**src/rtl/mcpu_pkg.sv**
```systemverilog
// mcpu_pkg: shared constants and helpers for the mcpu_core slice.
//   - OP_*  : 2-bit opcodes of the load/store ISA.
//   - ST_*  : 3-bit FSM state encoding, also driven onto the debug LEDs.
//   - sext  : sign-extends the low w bits of a value to 64 bits; callers
//             slice the result down to DATA_W or PC_W.
package mcpu_pkg;

  localparam logic [1:0] OP_ADD = 2'b00;
  localparam logic [1:0] OP_LW  = 2'b01;
  localparam logic [1:0] OP_SW  = 2'b10;
  localparam logic [1:0] OP_JMP = 2'b11;

  localparam logic [2:0] ST_IDLE   = 3'd0;
  localparam logic [2:0] ST_FETCH  = 3'd1;
  localparam logic [2:0] ST_DECODE = 3'd2;
  localparam logic [2:0] ST_EXEC   = 3'd3;
  localparam logic [2:0] ST_MEM    = 3'd4;
  localparam logic [2:0] ST_WB     = 3'd5;

  // w is the width of the field held in the low bits of v (1..64).
  function automatic logic [63:0] sext(input logic [63:0] v, input int unsigned w);
    logic [63:0] mask;
    logic [5:0]  msb;
    msb  = 6'(w - 1);
    mask = ~64'd0 << w;
    if (v[msb]) sext = v | mask;
    else        sext = v & ~mask;
  endfunction

endpackage

```
**src/rtl/mcpu_regfile.sv**
```systemverilog
// mcpu_regfile: NREG x DATA_W register file.
// Ports:
//   Clk, Reset      - rising-edge clock, asynchronous active-high reset (clears all)
//   ra_a/ra_b       - read addresses; rd_a/rd_b are combinational read data
//   we, wa, wd      - synchronous write port
module mcpu_regfile
  import mcpu_pkg::*;
#(
  parameter int DATA_W = 8,
  parameter int REG_AW = 2
) (
  input  logic              Clk,
  input  logic              Reset,
  input  logic [REG_AW-1:0] ra_a,
  input  logic [REG_AW-1:0] ra_b,
  output logic [DATA_W-1:0] rd_a,
  output logic [DATA_W-1:0] rd_b,
  input  logic              we,
  input  logic [REG_AW-1:0] wa,
  input  logic [DATA_W-1:0] wd
);

  localparam int NREG = 2 ** REG_AW;

  logic [DATA_W-1:0] regs [NREG];

  always_ff @(posedge Clk or posedge Reset) begin
    if (Reset) begin
      for (int i = 0; i < NREG; i++) regs[i] <= '0;
    end else if (we) begin
      regs[wa] <= wd;
    end
  end

  assign rd_a = regs[ra_a];
  assign rd_b = regs[ra_b];

endmodule

```
**src/rtl/mcpu_core.sv**
```systemverilog
// mcpu_core: multi-cycle load/store CPU core (IDLE/FETCH/DECODE/EXEC/MEM/WB).
// Ports:
//   Clk, Reset            - rising-edge clock, asynchronous active-high reset
//   step_en               - starts the next instruction when in IDLE
//   imem_addr/imem_rdata  - instruction ROM (combinational read of pc)
//   dmem_*                - data RAM request/acknowledge interface
//   pc                    - current program counter
//   wb_valid/wb_reg/wb_data - register write-back observation
//   state_o, opcode_o     - debug view of FSM state and latched opcode
// Build option: define MCPU_BEQ_EN to turn op 11 into BEQ (branch only when
// R[rs] == R[rt]); otherwise op 11 is an unconditional JMP.
//
// Data-memory handshake: dmem_req is high exactly while in MEM; dmem_addr,
// dmem_we and dmem_wdata are held stable for the whole request. A request
// completes on the rising edge where dmem_ack = 1 (possibly the first MEM
// cycle); load data is taken from dmem_rdata on that edge. dmem_ack is
// ignored outside MEM. dmem_req is decoded from the state register, so
// Reset drops it without waiting for a clock edge.
module mcpu_core
  import mcpu_pkg::*;
#(
  parameter  int DATA_W  = 8,
  parameter  int REG_AW  = 2,
  parameter  int PC_W    = 8,
  localparam int INSTR_W = 2 + 3 * REG_AW
) (
  input  logic               Clk,
  input  logic               Reset,
  input  logic               step_en,
  output logic [PC_W-1:0]    imem_addr,
  input  logic [INSTR_W-1:0] imem_rdata,
  output logic               dmem_req,
  output logic               dmem_we,
  output logic [PC_W-1:0]    dmem_addr,
  output logic [DATA_W-1:0]  dmem_wdata,
  input  logic [DATA_W-1:0]  dmem_rdata,
  input  logic               dmem_ack,
  output logic [PC_W-1:0]    pc,
  output logic               wb_valid,
  output logic [REG_AW-1:0]  wb_reg,
  output logic [DATA_W-1:0]  wb_data,
  output logic [2:0]         state_o,
  output logic [1:0]         opcode_o
);

  logic [2:0]         state_q;
  logic [PC_W-1:0]    pc_q;
  logic [INSTR_W-1:0] instr_q;
  logic [DATA_W-1:0]  opa_q, opb_q, result_q;
  logic [PC_W-1:0]    addr_q;

  // Instruction fields
  logic [1:0]        op;
  logic [REG_AW-1:0] rs, rt, rd;
  assign op = instr_q[INSTR_W-1 -: 2];
  assign rs = instr_q[3*REG_AW-1 -: REG_AW];
  assign rt = instr_q[2*REG_AW-1 -: REG_AW];
  assign rd = instr_q[REG_AW-1:0];

  logic [63:0]       imm_ext;
  logic [DATA_W-1:0] addr_sum;
  logic [PC_W-1:0]   addr_pc, pc_plus1, jmp_target;
  logic              take_jump;

  assign imm_ext    = sext({{(64-REG_AW){1'b0}}, rd}, REG_AW);
  assign addr_sum   = opa_q + imm_ext[DATA_W-1:0];
  assign pc_plus1   = pc_q + PC_W'(1);
  assign jmp_target = pc_plus1 + imm_ext[PC_W-1:0];

  // Effective address is formed in DATA_W bits, then fitted to PC_W.
  if (PC_W > DATA_W) begin : g_addr_zext
    assign addr_pc = {{(PC_W-DATA_W){1'b0}}, addr_sum};
  end else begin : g_addr_trunc
    assign addr_pc = addr_sum[PC_W-1:0];
  end

  logic unused_bits;
  assign unused_bits = &{1'b0, imm_ext, addr_sum};

`ifdef MCPU_BEQ_EN
  assign take_jump = (opa_q == opb_q);
`else
  assign take_jump = 1'b1;
`endif

  // Register file
  logic [DATA_W-1:0] rf_a, rf_b;
  logic              rf_we;
  logic [REG_AW-1:0] rf_wa;

  assign rf_we = (state_q == ST_WB) && ((op == OP_ADD) || (op == OP_LW));
  assign rf_wa = (op == OP_LW) ? rt : rd;

  mcpu_regfile #(
    .DATA_W (DATA_W),
    .REG_AW (REG_AW)
  ) u_regfile (
    .Clk   (Clk),
    .Reset (Reset),
    .ra_a  (rs),
    .ra_b  (rt),
    .rd_a  (rf_a),
    .rd_b  (rf_b),
    .we    (rf_we),
    .wa    (rf_wa),
    .wd    (result_q)
  );

  // Sequencer
  always_ff @(posedge Clk or posedge Reset) begin
    if (Reset) begin
      state_q  <= ST_IDLE;
      pc_q     <= '0;
      instr_q  <= '0;
      opa_q    <= '0;
      opb_q    <= '0;
      result_q <= '0;
      addr_q   <= '0;
    end else begin
      case (state_q)
        ST_IDLE: begin
          if (step_en) state_q <= ST_FETCH;
        end
        ST_FETCH: begin
          instr_q <= imem_rdata;
          state_q <= ST_DECODE;
        end
        ST_DECODE: begin
          opa_q   <= rf_a;
          opb_q   <= rf_b;
          state_q <= ST_EXEC;
        end
        ST_EXEC: begin
          case (op)
            OP_ADD: begin
              result_q <= opa_q + opb_q;
              state_q  <= ST_WB;
            end
            OP_LW, OP_SW: begin
              addr_q  <= addr_pc;
              state_q <= ST_MEM;
            end
            default: state_q <= ST_WB;
          endcase
        end
        ST_MEM: begin
          if (dmem_ack) begin
            if (op == OP_LW) result_q <= dmem_rdata;
            state_q <= ST_WB;
          end
        end
        ST_WB: begin
          pc_q    <= ((op == OP_JMP) && take_jump) ? jmp_target : pc_plus1;
          state_q <= ST_IDLE;
        end
        default: state_q <= ST_IDLE;
      endcase
    end
  end

  assign imem_addr  = pc_q;
  assign pc         = pc_q;
  assign dmem_req   = (state_q == ST_MEM);
  assign dmem_we    = dmem_req && (op == OP_SW);
  assign dmem_addr  = addr_q;
  assign dmem_wdata = opb_q;
  assign wb_valid   = rf_we;
  assign wb_reg     = rf_wa;
  assign wb_data    = result_q;
  assign state_o    = state_q;
  assign opcode_o   = op;

endmodule

```
**config.mk**
```make
export PLATFORM = asap7
export DESIGN_NAME = mcpu_core
export DESIGN_NICKNAME = d
export VERILOG_FILES = /design/src/rtl/mcpu_pkg.sv /design/src/rtl/mcpu_regfile.sv /design/src/rtl/mcpu_core.sv
export SDC_FILE = /design/constraint.sdc
export NUM_CORES = 1
export LEC_CHECK = 0
export BUFFER_PORTS_ARGS = -buffer_cell BUFx2_ASAP7_75t_R
export CORE_ASPECT_RATIO = 0.7
export CORE_MARGIN = 2.5
export CORE_UTILIZATION = 45
export CORNER = BC
export CTS_CLUSTER_DIAMETER = 20
export DETAILED_ROUTE_END_ITERATION = 16
export PLACE_DENSITY = 0.76
export SYNTH_ARGS = -nofsm -noshare
export SYNTH_HDL_FRONTEND = slang
export SYNTH_SLANG_ARGS = --single-unit
```
**constraint.sdc**
```tcl
# times in ps, capacitances in fF
create_clock -name Clk -period 275 [get_ports Clk]
set_clock_uncertainty 15 [all_clocks]
set_input_delay 55 -clock Clk [delete_from_list [all_inputs] [get_ports Clk]]
set_output_delay 55 -clock Clk [all_outputs]
set_load 5 [all_outputs]
```
Word level (Yosys, flattened, before mapping)
Index checks and enable logic that the tools add are counted.

word-level totals
  input bits = 20
  logic and storage cells = 65
  register bits = 83

operators by class
  eq/ne operators = 12
  add/sub/neg operators = 4
  bitwise logic cells = 3
  reduce and logical (&&, ||, !) cells = 11
  magnitude comparators = 4
  mux-type cells = 20

operator list
  cell                 number
  $mux 8               10
  $bmux 8 s2           2
  $bwmux 32            1
  $add 8x8->8          3
  $demux 8 s2          1
  $pmux 8 s2           1
  $pmux 3 s5           1
  $ge 3x3->1 const B   3
  $not 2->3            3
  $add 8x1->8 const B  1
  $eq 3x2->1 const B   2
  $eq 3x3->1 const B   2
  $mux 3               2
  $eq 2x2->1 const B   2
  $ne 2x1->1 const B   2
  $ne 2x2->1 const B   2
  $reduce_and 2->1     2
  $reduce_and 4->1     1
  $eq 3x1->1 const B   1
  $logic_and 1x1->1    3
  $logic_not 3->1      1
  $lt 3x1->1 const B   1
  $eq 2x1->1 const B   1
  $logic_not 2->1      1
  other kinds (5)      5

Depth between registers and ports, before layout
Gate-level depths: netlist (run 1).

  depth in word-level cells = 8
  mapped depth = 12
  depth with buffers taken out = 11

Hierarchy
From an unflattened synthesis (run 1), not the netlist that was laid out.

second synthesis, totals
  cell total of the unflattened synthesis = 634
  area, all modules = 83.704 um2

modules (own cells, without submodules)
  module        times used  area each (um2)  cells an instance
  mcpu_core     1           53.713           407
  mcpu_regfile  1           29.991           227

Worst setup path before layout (run 1)
Ideal clock, no wire load.

  kind = register to register
  from = reg instr_q[1]
  to = reg pc_q[7], in the netlist imem_addr[7]
  setup time = 14.8 ps
  stages on the path, launching flop included = 11
  data arrival time = 278.1 ps
  path slack = -32.9 ps
  required time = 245.2 ps
  clock period less this slack = 307.9 ps
  path through = DFFASRHQNx1 > BUFx2 > INVx2 > FAx1 > FAx1 > OR2x2 > OR4x1 > OA31x2 > OA22x2 > OAI21x1 > AND3x1

between the ends
  cells in the longest elaborated chain, start to end = 3

RTL lines
  what                    RTL line          RTL
  from (decl)             mcpu_core.sv:48   logic [INSTR_W-1:0] instr_q;
  from (signal assigned)  mcpu_core.sv:125  instr_q <= imem_rdata;
  $mux 8                  mcpu_pkg.sv:26    if (v[msb]) sext = v | mask;
  net imm_ext[1]          mcpu_core.sv:60   logic [63:0] imm_ext;
  $add 8x8->8             mcpu_core.sv:68   assign jmp_target = pc_plus1 + imm_ext[PC_W-1:0];
  $mux 8                  mcpu_core.sv:153  pc_q <= ((op == OP_JMP) && take_jump) ? jmp_target : pc_plus1;
  to (signal assigned)    mcpu_core.sv:153
  to (decl)               mcpu_core.sv:47   logic [PC_W-1:0] pc_q;

The timed path passes the listed nets, and every way through them passes these cells.
A chain may end at the register's enable or synchronous reset.

Worst setup path in the final report (run 1)
  from = reg pc_q[0], in the netlist imem_addr[0]
  to = reg pc_q[7], in the netlist imem_addr[7]

between the ends
  cells in the longest elaborated chain, start to end = 3

RTL lines
  what             RTL line          RTL
  $add 8x1->8 (*)  mcpu_core.sv:67   assign pc_plus1 = pc_q + PC_W'(1);
  $add 8x8->8      mcpu_core.sv:68
  $mux 8 (*)       mcpu_core.sv:153

Mark *: on every way between the ends. The rest lies on a longest branch, timed or not.

==> flow_metrics.tcl, run 1 <==
set metrics [dict create \
    die_w_um 21.0 \
    arrival_ps 298 \
    period_share 0.998 \
    core_area_um2 172 \
    worstRegToRegCells 9 \
    grt_pass1_wl_mm 3.01 \
    period_minus_slack_ps 275 \
    vias 6206 \
    hold_viol_final 0 \
    async_flop_share 1.00 \
    required_ps 299 \
    rows 40 \
    ant_nets 0 \
    relSlewSlack 0.558 \
    synth_top_area_frac 0.390 \
    ioPinCount 70 \
    cp_slowest_cell "DFFASRHQNx1" \
    synth_top_area_cell "DFFASRHQNx1" \
    min_from "imem_rdata[5]" \
    grt_start_max_net_pins 37 \
    postLayoutCoreUtil 0.548 \
    syn_area_um2 80.6 \
    synth_seq_cells 83 \
    cts_buffer_depth 2 \
    m4_wirelength_um 326 \
    htree_levels 3 \
    irDropWorstVdd_uv 15700 \
    wl_m2_um 739 \
    hold_path_class "in2reg" \
    clkSlewWorstSetupHoldPaths_ps 23 \
    cts_tree "built" \
    worst_r2r_endpoint "imem_addr[7]" \
    layout.cells.most_common_list "DFFASRHQNx1 (83), TIEHIx1 (83), INVx1 (69), BUFx2 (69), NAND2x1 (65)" \
    wl_mm 1.96 \
    status "finished, final reports clean" \
    power_frac_comb 0.649 \
    grt_util_all_layers 0.0688 \
    clk_latency_ps 51 \
    dr.pass1.iters 4 \
    max_clock_freq_ghz 3.64 \
    slowest_delay_ps 57 \
    start_kind "flip-flop" \
    r2r_slack_ps 0.4 \
    synthFlopType "DFFASRHQNx1" \
    switchingPower_mw 1.72 \
    maxCapViolations 0 \
    root_buffer "BUFx4" \
    multi_input_area_um2 42.0 \
    wire_per_inst_um 2.33 \
    synth_seq_area_share 0.390 \
    power_density_nw_per_um2 41400 \
    hpwl_mm 1.51 \
    place_congestion 0.585 \
    clock_power_share 0.080 \
    path_max_fanout 4 \
    syn_avg_cell_area_um2 0.134 \
    cts_sinks 83 \
    path_class "reg2reg" \
    holdPathEnd "instr_q[5]" \
    crit_top_cell "FAx1" \
    critPathCaptureType "flip-flop" \
    synthDistinctLibCells 36 \
    fill_cells 854 \
    leakage_nw 50.9 \
    grt_pass1_vias 5512 \
    diodes 0 \
    layout-drive-gt1-share 0.423 \
    wl_m3_um 859 \
    drv_slew 0 \
    hold_depth 2 \
    netlist_top_cells_area "DFFASRHQNx1 (39%), NAND2x1 (7.1%), OA211x2 (6.4%)" \
    grt.overflow.total 0 \
    drtIter0Drc 102 \
    setup_viol 0 \
    cts_buffers 9 \
    port_buffers 69 \
    postSynthCellCount 600 \
    r2r-start "imem_addr[0]" \
    start_util 0.469 \
    register_area_um2 31.5 \
    whs_ps 1.91 \
    internal-power_mw 2.18 \
    nets 783 \
    rsz0062_at_grt "yes" \
    path_cells "XOR2x2 -> FAx1 -> FAx1 -> OR2x2 -> OR4x1 -> OA31x2 -> OA22x2 -> OAI21x1 -> AND3x1" \
    worst_slew_pin_slew_ps 141 \
    p_sw_frac 0.441 \
    die_y_um 16.2 \
    viasPerCell 7.36 \
    drc 0 \
    yosysWarnings 1 \
    area_delta_synth_final_pct 16.9 \
    die_area_um2 340 \
    seq_power_share 0.270 \
]
==> state kept, by name, summed over array words and instances, names as in the netlist <==
| name | flops |
|---|---|
| state_o | 3 |
| opa_q | 8 |
| dmem_wdata | 8 |
| u_regfile.regs | 32 |
| imem_addr | 8 |
| instr_q | 8 |
| dmem_addr | 8 |
| wb_data | 8 |
==> how the worst max path moves through the flow <==
stage / from / endpoint / slack (ps)
detailed placement: imem_addr[0] / imem_addr[7] / -14
global route: imem_addr[0] / imem_addr[7] / -8
finish: imem_addr[0] / imem_addr[7] / 0.4
CTS: imem_addr[0] / imem_addr[7] / 0.3
floorplan: instr_q[1] / imem_addr[7] / -20
global placement: imem_addr[0] / imem_addr[7] / -10
==> worst max-delay path, delay by kind of cell (launching register included) <==
family | cells | cell delay (ps)
AO/OA/AOI/OAI | 3 | 46
XOR/XNOR | 1 | 27
adder cells (fa/ha/maj) | 2 | 51
flip-flops | 1 | 57
AND/OR/NAND/NOR | 3 | 67
==> cells in the mapped netlist, drive strengths merged (8+ instances only) <==
| cell | number |
|---|---|
| OR2 | 10 |
| OA21 | 49 |
| AND2 | 40 |
| NAND2 | 65 |
| OR5 | 8 |
| AO21 | 35 |
| BUF | 50 |
| OA211 | 44 |
| DFFASRHQN | 83 |
| AOI21 | 35 |
| OR3 | 13 |
| AND3 | 15 |
| XNOR2 | 23 |
| INV | 76 |
==> routing by layer <==
metal / up-vias / track usage / part of all wire
M7: - / 0 / 0
M6: 0 / 0 / 0.00051
M5: 2 / 0.0123 / 0.018
M4: 42 / 0.0341 / 0.17
M3: 488 / 0.122 / 0.44
M2: 3457 / 0.170 / 0.38
M1: 2217 / - / -
==> metrics by stage <==
stage	setup WS [ps]	std cells	cell area, um2	TNS, ps	total power [mW]
2_1_floorplan	-19.5	682	84.4	-24.9	3.16
3_3_place_gp	-10.1	817	91.1	-10.1	3.51
3_5_place_dp	-13.6	817	91.1	-16.0	3.54
4_1_cts	0.314	839	93.9	0	3.89
5_1_grt	-7.83	843	94.3	-10.9	4.04
6_report	0.428	843	94.3	0	3.90
==> power groups by stage <==
stage / clock, mW / sequential [mW] / combinational [mW]
floorplan: 0 / 0.997 / 2.16
global placement: 0 / 1.07 / 2.44
detailed placement: 0 / 1.08 / 2.47
CTS: 0.317 / 1.05 / 2.52
global route: 0.329 / 1.07 / 2.64
finish: 0.314 / 1.06 / 2.54
==> timing repair <==
action / CTS / global route
hold buffers: 0 / 1
pin swaps: 3 / 5
setup buffers: 6 / 3
gates cloned: 0 / 0
gates resized for setup: 3 / 5
setup endpoints to repair: 7 / 5
endpoints found under the hold margin: 0 / 1
==> cell type report <==
class                           count  share of cell area
Clock inverter                      6              0.0114
Tie cell                           83              0.0385
Sequential cell                    83               0.334
Timing Repair Buffer              115              0.0970
Clock buffer                       10              0.0122
Inverter                           76              0.0371
Multi-Input combinational cell    390               0.445
Tap cell                           80              0.0247
==> cell families (layout without fill, tap and decap cells) <==
family                   after synthesis  count (layout)  share of synthesized area
AO/OA/AOI/OAI                        182             182                      0.251
AND/OR/NAND/NOR                      169             169                      0.190
buffers and inverters                126             207                     0.0892
flip-flops                            83              83                      0.390
XOR/XNOR                              30              30                     0.0599
adder cells (fa/ha/maj)                9               9                     0.0192
other                                  1              83                   0.000542
Note: power is estimated with default switching activity, not from simulation.
==> run 2, diff against run 1 <==
--- a/config.mk
+++ b/config.mk
@@ -15,4 +15,6 @@
 export PLACE_DENSITY = 0.76
 export SYNTH_ARGS = -nofsm -noshare
 export SYNTH_HDL_FRONTEND = slang
+export SYNTH_HIERARCHICAL = 1
+export SYNTH_MINIMUM_KEEP_SIZE = 0
 export SYNTH_SLANG_ARGS = --single-unit
==> flow_metrics.tcl, run 2 <==
set metrics [dict create \
    die_area_um2 350 \
    setup_slack_ps 2.28 \
    start_kind "flip-flop" \
    synth_seq_cells 83 \
    syn_avg_cell_area_um2 0.132 \
    switchingPower_mw 1.80 \
    crit_buf_inv 0 \
    critPathCaptureType "flip-flop" \
    path_max_fanout 4 \
    drv_slew 0 \
    clock_power_share 0.075 \
    synth-xor-area-share 0.0615 \
    synth_comb_area_leader "compound AO/OA/AOI/OAI gates" \
    worst_slew_pin_slew_ps 124 \
    crit_family "adder cells" \
    yosysWarnings 33 \
    power_mw 4.10 \
    grtUsagem2 0.162 \
    cts_buffers 9 \
    largest_reg_flops 32 \
    max_clock_freq_ghz 3.67 \
    cts_sinks 83 \
    rsz0062_at_grt "yes" \
    root_buffer "BUFx4" \
    hold_viol_final 0 \
    rows 41 \
    place_ws_ps 7.44 \
    slowest_delay_ps 52 \
    wire_per_inst_um 2.13 \
    seq_power_share 0.247 \
    die_y_um 16.4 \
    synth_fa_ha_area_frac 0.0185 \
    path_class "reg2reg" \
    netlist_top_cells_area "DFFASRHQNx1 (38%), OA21x2 (9.9%), NAND2x1 (8.3%)" \
    top_register "u_regfile/regs" \
    leakage_nw 50.1 \
    clkSlewWorstSetupHoldPaths_ps 21 \
    internal-power_mw 2.30 \
    path_cells "XOR2x2 -> FAx1 -> FAx1 -> OR2x2 -> OR3x1 -> AO21x1 -> XNOR2x2 -> OA21x2" \
    grt_busiest_layer "M2" \
    ioPinCount 70 \
    postSynthCellCount 634 \
    nets 804 \
    m4_usage 0.0245 \
    hpwl_mm 1.43 \
    syn_area_um2 83.7 \
    cp_slowest_cell "DFFASRHQNx1" \
    grt_use_m3 0.109 \
    diodes 0 \
    yosys.area_share.simple 0.200 \
    hold_path_class "in2reg" \
    wl_mm 1.84 \
    synthTopCellsByCount "DFFASRHQNx1 (83), OA21x2 (81), INVx1 (80)" \
    synthFlopType "DFFASRHQNx1" \
    grt_start_max_net_pins 34 \
    p_sw_frac 0.439 \
    port_buffers 69 \
    area_delta_synth_final_pct 14.3 \
    htree_levels 3 \
    start_util 0.465 \
    crit_top_cell "FAx1" \
    place_congestion 0.558 \
    grt_pass1_vias 5409 \
    ant_nets 0 \
    layout.cells.most_common_list "DFFASRHQNx1 (83), TIEHIx1 (83), OA21x2 (81)" \
    drtIter0Drc 220 \
    relSlewSlack 0.612 \
    dr.pass1.iters 4 \
    period_minus_slack_ps 273 \
    power_frac_comb 0.678 \
    yosysMostFrequentCell "DFFASRHQNx1" \
    grt_pass1_wl_mm 2.86 \
    synthDistinctLibCells 43 \
    cts_buffer_depth 2 \
    synth_top_area_frac 0.376 \
    status "finished, final reports clean" \
    drc 0 \
    maxCapViolations 0 \
    synth_seq_area_share 0.376 \
    power_density_nw_per_um2 42800 \
    arrival_ps 292 \
    layout-drive-gt1-share 0.380 \
    irDropWorstVdd_uv 18200 \
    period_share 0.992 \
    grt_util_all_layers 0.0631 \
    required_ps 294 \
    async_flop_share 1.00 \
    setup_viol 0 \
    clk_latency_ps 49 \
    core_area_um2 180 \
    postLayoutCoreUtil 0.532 \
    cts_tree "built" \
    synth_top_area_cell "DFFASRHQNx1" \
    grt.overflow.total 0 \
    synth_compound_gate_area_share 0.243 \
    vias 6112 \
    die_w_um 21.3 \
    viasPerCell 7.06 \
]
==> run 2: layer usage <==
metal,routed length (um),vias to the layer above
M7,0,-
M6,0,0
M5,61,0
M4,255,49
M3,788,439
M2,736,3338
M1,-,2286
==> run 2: what timing repair did <==
action,CTS,global route
hold buffers,0,0
resized for setup,0,2
endpoints found under the hold margin,0,0
pin swaps,0,5
setup buffers,7,2
endpoints found under the setup margin,4,4
==> run 2: worst paths after layout <==
check	startpoint	slack, ps	depth (start not counted)	endpoint
setup reg to reg	imem_addr[0]	2	8	imem_addr[5]
hold reg to reg	wb_data[5]	26	1	wb_data[5]
max in group asynchronous	Reset	169	3	u_regfile/regs[19]
hold / removal	imem_rdata[0]	3	2	instr_q[0]
setup / recovery	imem_addr[0]	2	8	imem_addr[5]
min in group asynchronous	Reset	9	2	instr_q[2]
==> run 2: stage by stage <==
stage | instances | hold WS (ps) | setup TNS [ps] | area [um2]
6_report | 866 | 2.95 | 0 | 95.7
5_1_grt | 866 | 0.548 | -4.98 | 95.7
4_1_cts | 864 | 1.64 | 0 | 95.4
3_5_place_dp | 841 | 24.2 | 0 | 93.0
3_3_place_gp | 841 | 23.6 | 0 | 93.0
2_1_floorplan | 715 | 22.2 | 0 | 87.3
==> run 2: layout make-up <==
class                      instances  area [um2]
fill                             976        84.3
multi-input combinational        409        43.9
sequential                        83        31.5
timing repair buffer             109        8.66
inverter                          84        3.79
tie                               83        3.63
tap                               82        2.39
clock buffer                      13        1.57
clock inverter                     3       0.233
==> run 2: cell families (layout without fill, tap and decap cells) <==
logic type	after synthesis	count (layout)
DFF	83	83
buffers and inverters	140	209
and+or+nand+nor	178	178
AOI/OAI and AO/OA	190	190
adders and majority gates	9	9
other	2	83
xor gates and xnor gates	32	32
==> run 2: power groups by stage <==
stage          clock network [mW]  registers [mW]  logic, mW
2_1_floorplan                   0           0.971       2.46
3_3_place_gp                    0            1.03       2.70
3_5_place_dp                    0            1.04       2.72
4_1_cts                     0.310            1.01       2.76
5_1_grt                     0.322            1.03       2.90
6_report                    0.307            1.01       2.78
==> run 3, diff against run 2 <==
--- a/config.mk
+++ b/config.mk
@@ -13,6 +13,7 @@
 export CTS_CLUSTER_DIAMETER = 20
 export DETAILED_ROUTE_END_ITERATION = 16
 export PLACE_DENSITY = 0.76
+export RECOVER_POWER = 25
 export SYNTH_ARGS = -nofsm -noshare
 export SYNTH_HDL_FRONTEND = slang
 export SYNTH_HIERARCHICAL = 1
==> flow_metrics.tcl, run 3 (same netlist as run 2, synthesis figures left out) <==
set metrics [dict create \
    grt_util_all_layers 0.0631 \
    register_area_um2 31.5 \
    period_share 0.986 \
    arrival_ps 291 \
    critPathCaptureType "flip-flop" \
    cts_tree "built" \
    crit_top_cell "FAx1" \
    status "finished, final reports clean" \
    grt_pass1_wl_mm 2.86 \
    multi_input_area_um2 43.9 \
    area_delta_synth_final_pct 14.2 \
    place_area_um2 93.0 \
    diodes 0 \
    clk_latency_ps 49 \
    layout-drive-gt1-share 0.380 \
    ant_nets 0 \
    path_max_fanout 4 \
    grt_start_max_net_pins 34 \
    drtIter0Drc 188 \
    crit_family "adder cells" \
    place_ws_ps 7.44 \
    largest_reg_flops 32 \
    core_area_um2 180 \
    required_ps 294 \
    htree_levels 3 \
    die_area_um2 350 \
    cts_buffers 9 \
    root_buffer "BUFx4" \
    period_minus_slack_ps 271 \
    fill_cells 979 \
    port_buffers 69 \
    slowest_delay_ps 52 \
    max_clock_freq_ghz 3.69 \
    die_w_um 21.3 \
    drc 0 \
    setup_viol 0 \
    hold_path_class "in2reg" \
    clkSlewWorstSetupHoldPaths_ps 20 \
    ioPinCount 70 \
    cts_sinks 83 \
    die_y_um 16.4 \
    final_cells 866 \
    hold_viol_final 0 \
    path_cells "XOR2x2 -> FAx1 -> FAx1 -> OR2x2 -> OR3x1 -> AO21x1 -> XNOR2x2 -> OA21x2" \
    wl_m3_um 794 \
    maxCapViolations 0 \
    hpwl_mm 1.43 \
    m4_wirelength_um 260 \
    viasPerCell 7.16 \
    grt.overflow.total 0 \
    relSlewSlack 0.617 \
    postLayoutCoreUtil 0.531 \
    wl_m2_um 735 \
    crit_buf_inv 0 \
    rows 41 \
    layout.cells.most_common_list "DFFASRHQNx1 (83), TIEHIx1 (83), OA21x2 (81)" \
    wl_mm 1.85 \
    top_register "u_regfile/regs" \
    path_class "reg2reg" \
    grt_pass1_vias 5409 \
    cts_buffer_depth 2 \
    irDropWorstVdd_uv 18200 \
    place_congestion 0.558 \
    dpl.cell_count 841 \
    start_kind "flip-flop" \
    rsz0062_at_grt "yes" \
    drv_slew 0 \
    start_util 0.465 \
    finalSetupTns_ps 0 \
    vias 6202 \
    postLayoutCellArea_um2 95.6 \
    nets 804 \
    setup_slack_ps 3.75 \
    power_density_nw_per_um2 42900 \
    worst_slew_pin_slew_ps 122 \
    dr.pass1.iters 4 \
    wire_per_inst_um 2.14 \
    leakage_nw 50.0 \
    cp_slowest_cell "DFFASRHQNx1" \
]
run 3: cell types whose count changed in the layout (fill, tap and decap cells not counted):
cell and delta:
BUFx2 +3, BUFx3 -2, BUFx6f -1
run 3: cell type report:
cell class                      count  share of cell area
Clock inverter                      3             0.00244
Sequential cell                    83               0.329
Timing Repair Buffer              109              0.0896
Tap cell                           82              0.0250
Multi-Input combinational cell    409               0.460
Clock buffer                       13              0.0165
Inverter                           84              0.0397
Tie cell                           83              0.0380
run 3: repair_timing:
item	in CTS	in global routing
setup endpoints to repair	4	4
resized for setup	0	2
hold buffers	0	0
pin swaps	0	5
setup buffers	7	2
run 3: per-layer routing:
layer	GRT usage	share of wire	vias up
M1	-	-	2286
M2	0.162	0.40	3400
M3	0.109	0.43	465
M4	0.0245	0.14	51
M5	0.0142	0.033	0
M6	0	0	0
M7	0	0	-
run 3: where the power goes:
group          switching (mW)  internal (mW)
clock                   0.161          0.146
combinational            1.40           1.38
sequential              0.238          0.776
total                    1.80           2.30
run 3: through the flow:
stage	total power [mW]	hold WS [ps]
after floorplan	3.43	22.2
after global placement	3.74	23.6
after detailed placement	3.75	24.2
after CTS	4.08	1.64
after global routing	4.25	0.548
final	4.10	3.08
run 3: worst paths after layout:
check	endpoint	from	slack, ps	cells past startpoint
min	instr_q[0]	imem_rdata[0]	3	2
max reg2reg	imem_addr[5]	imem_addr[0]	4	8
min reg2reg	wb_data[5]	wb_data[5]	26	1
min in group asynchronous	instr_q[2]	Reset	8	2
max in group asynchronous	wb_data[5]	Reset	154	3
max	imem_addr[5]	imem_addr[0]	4	8
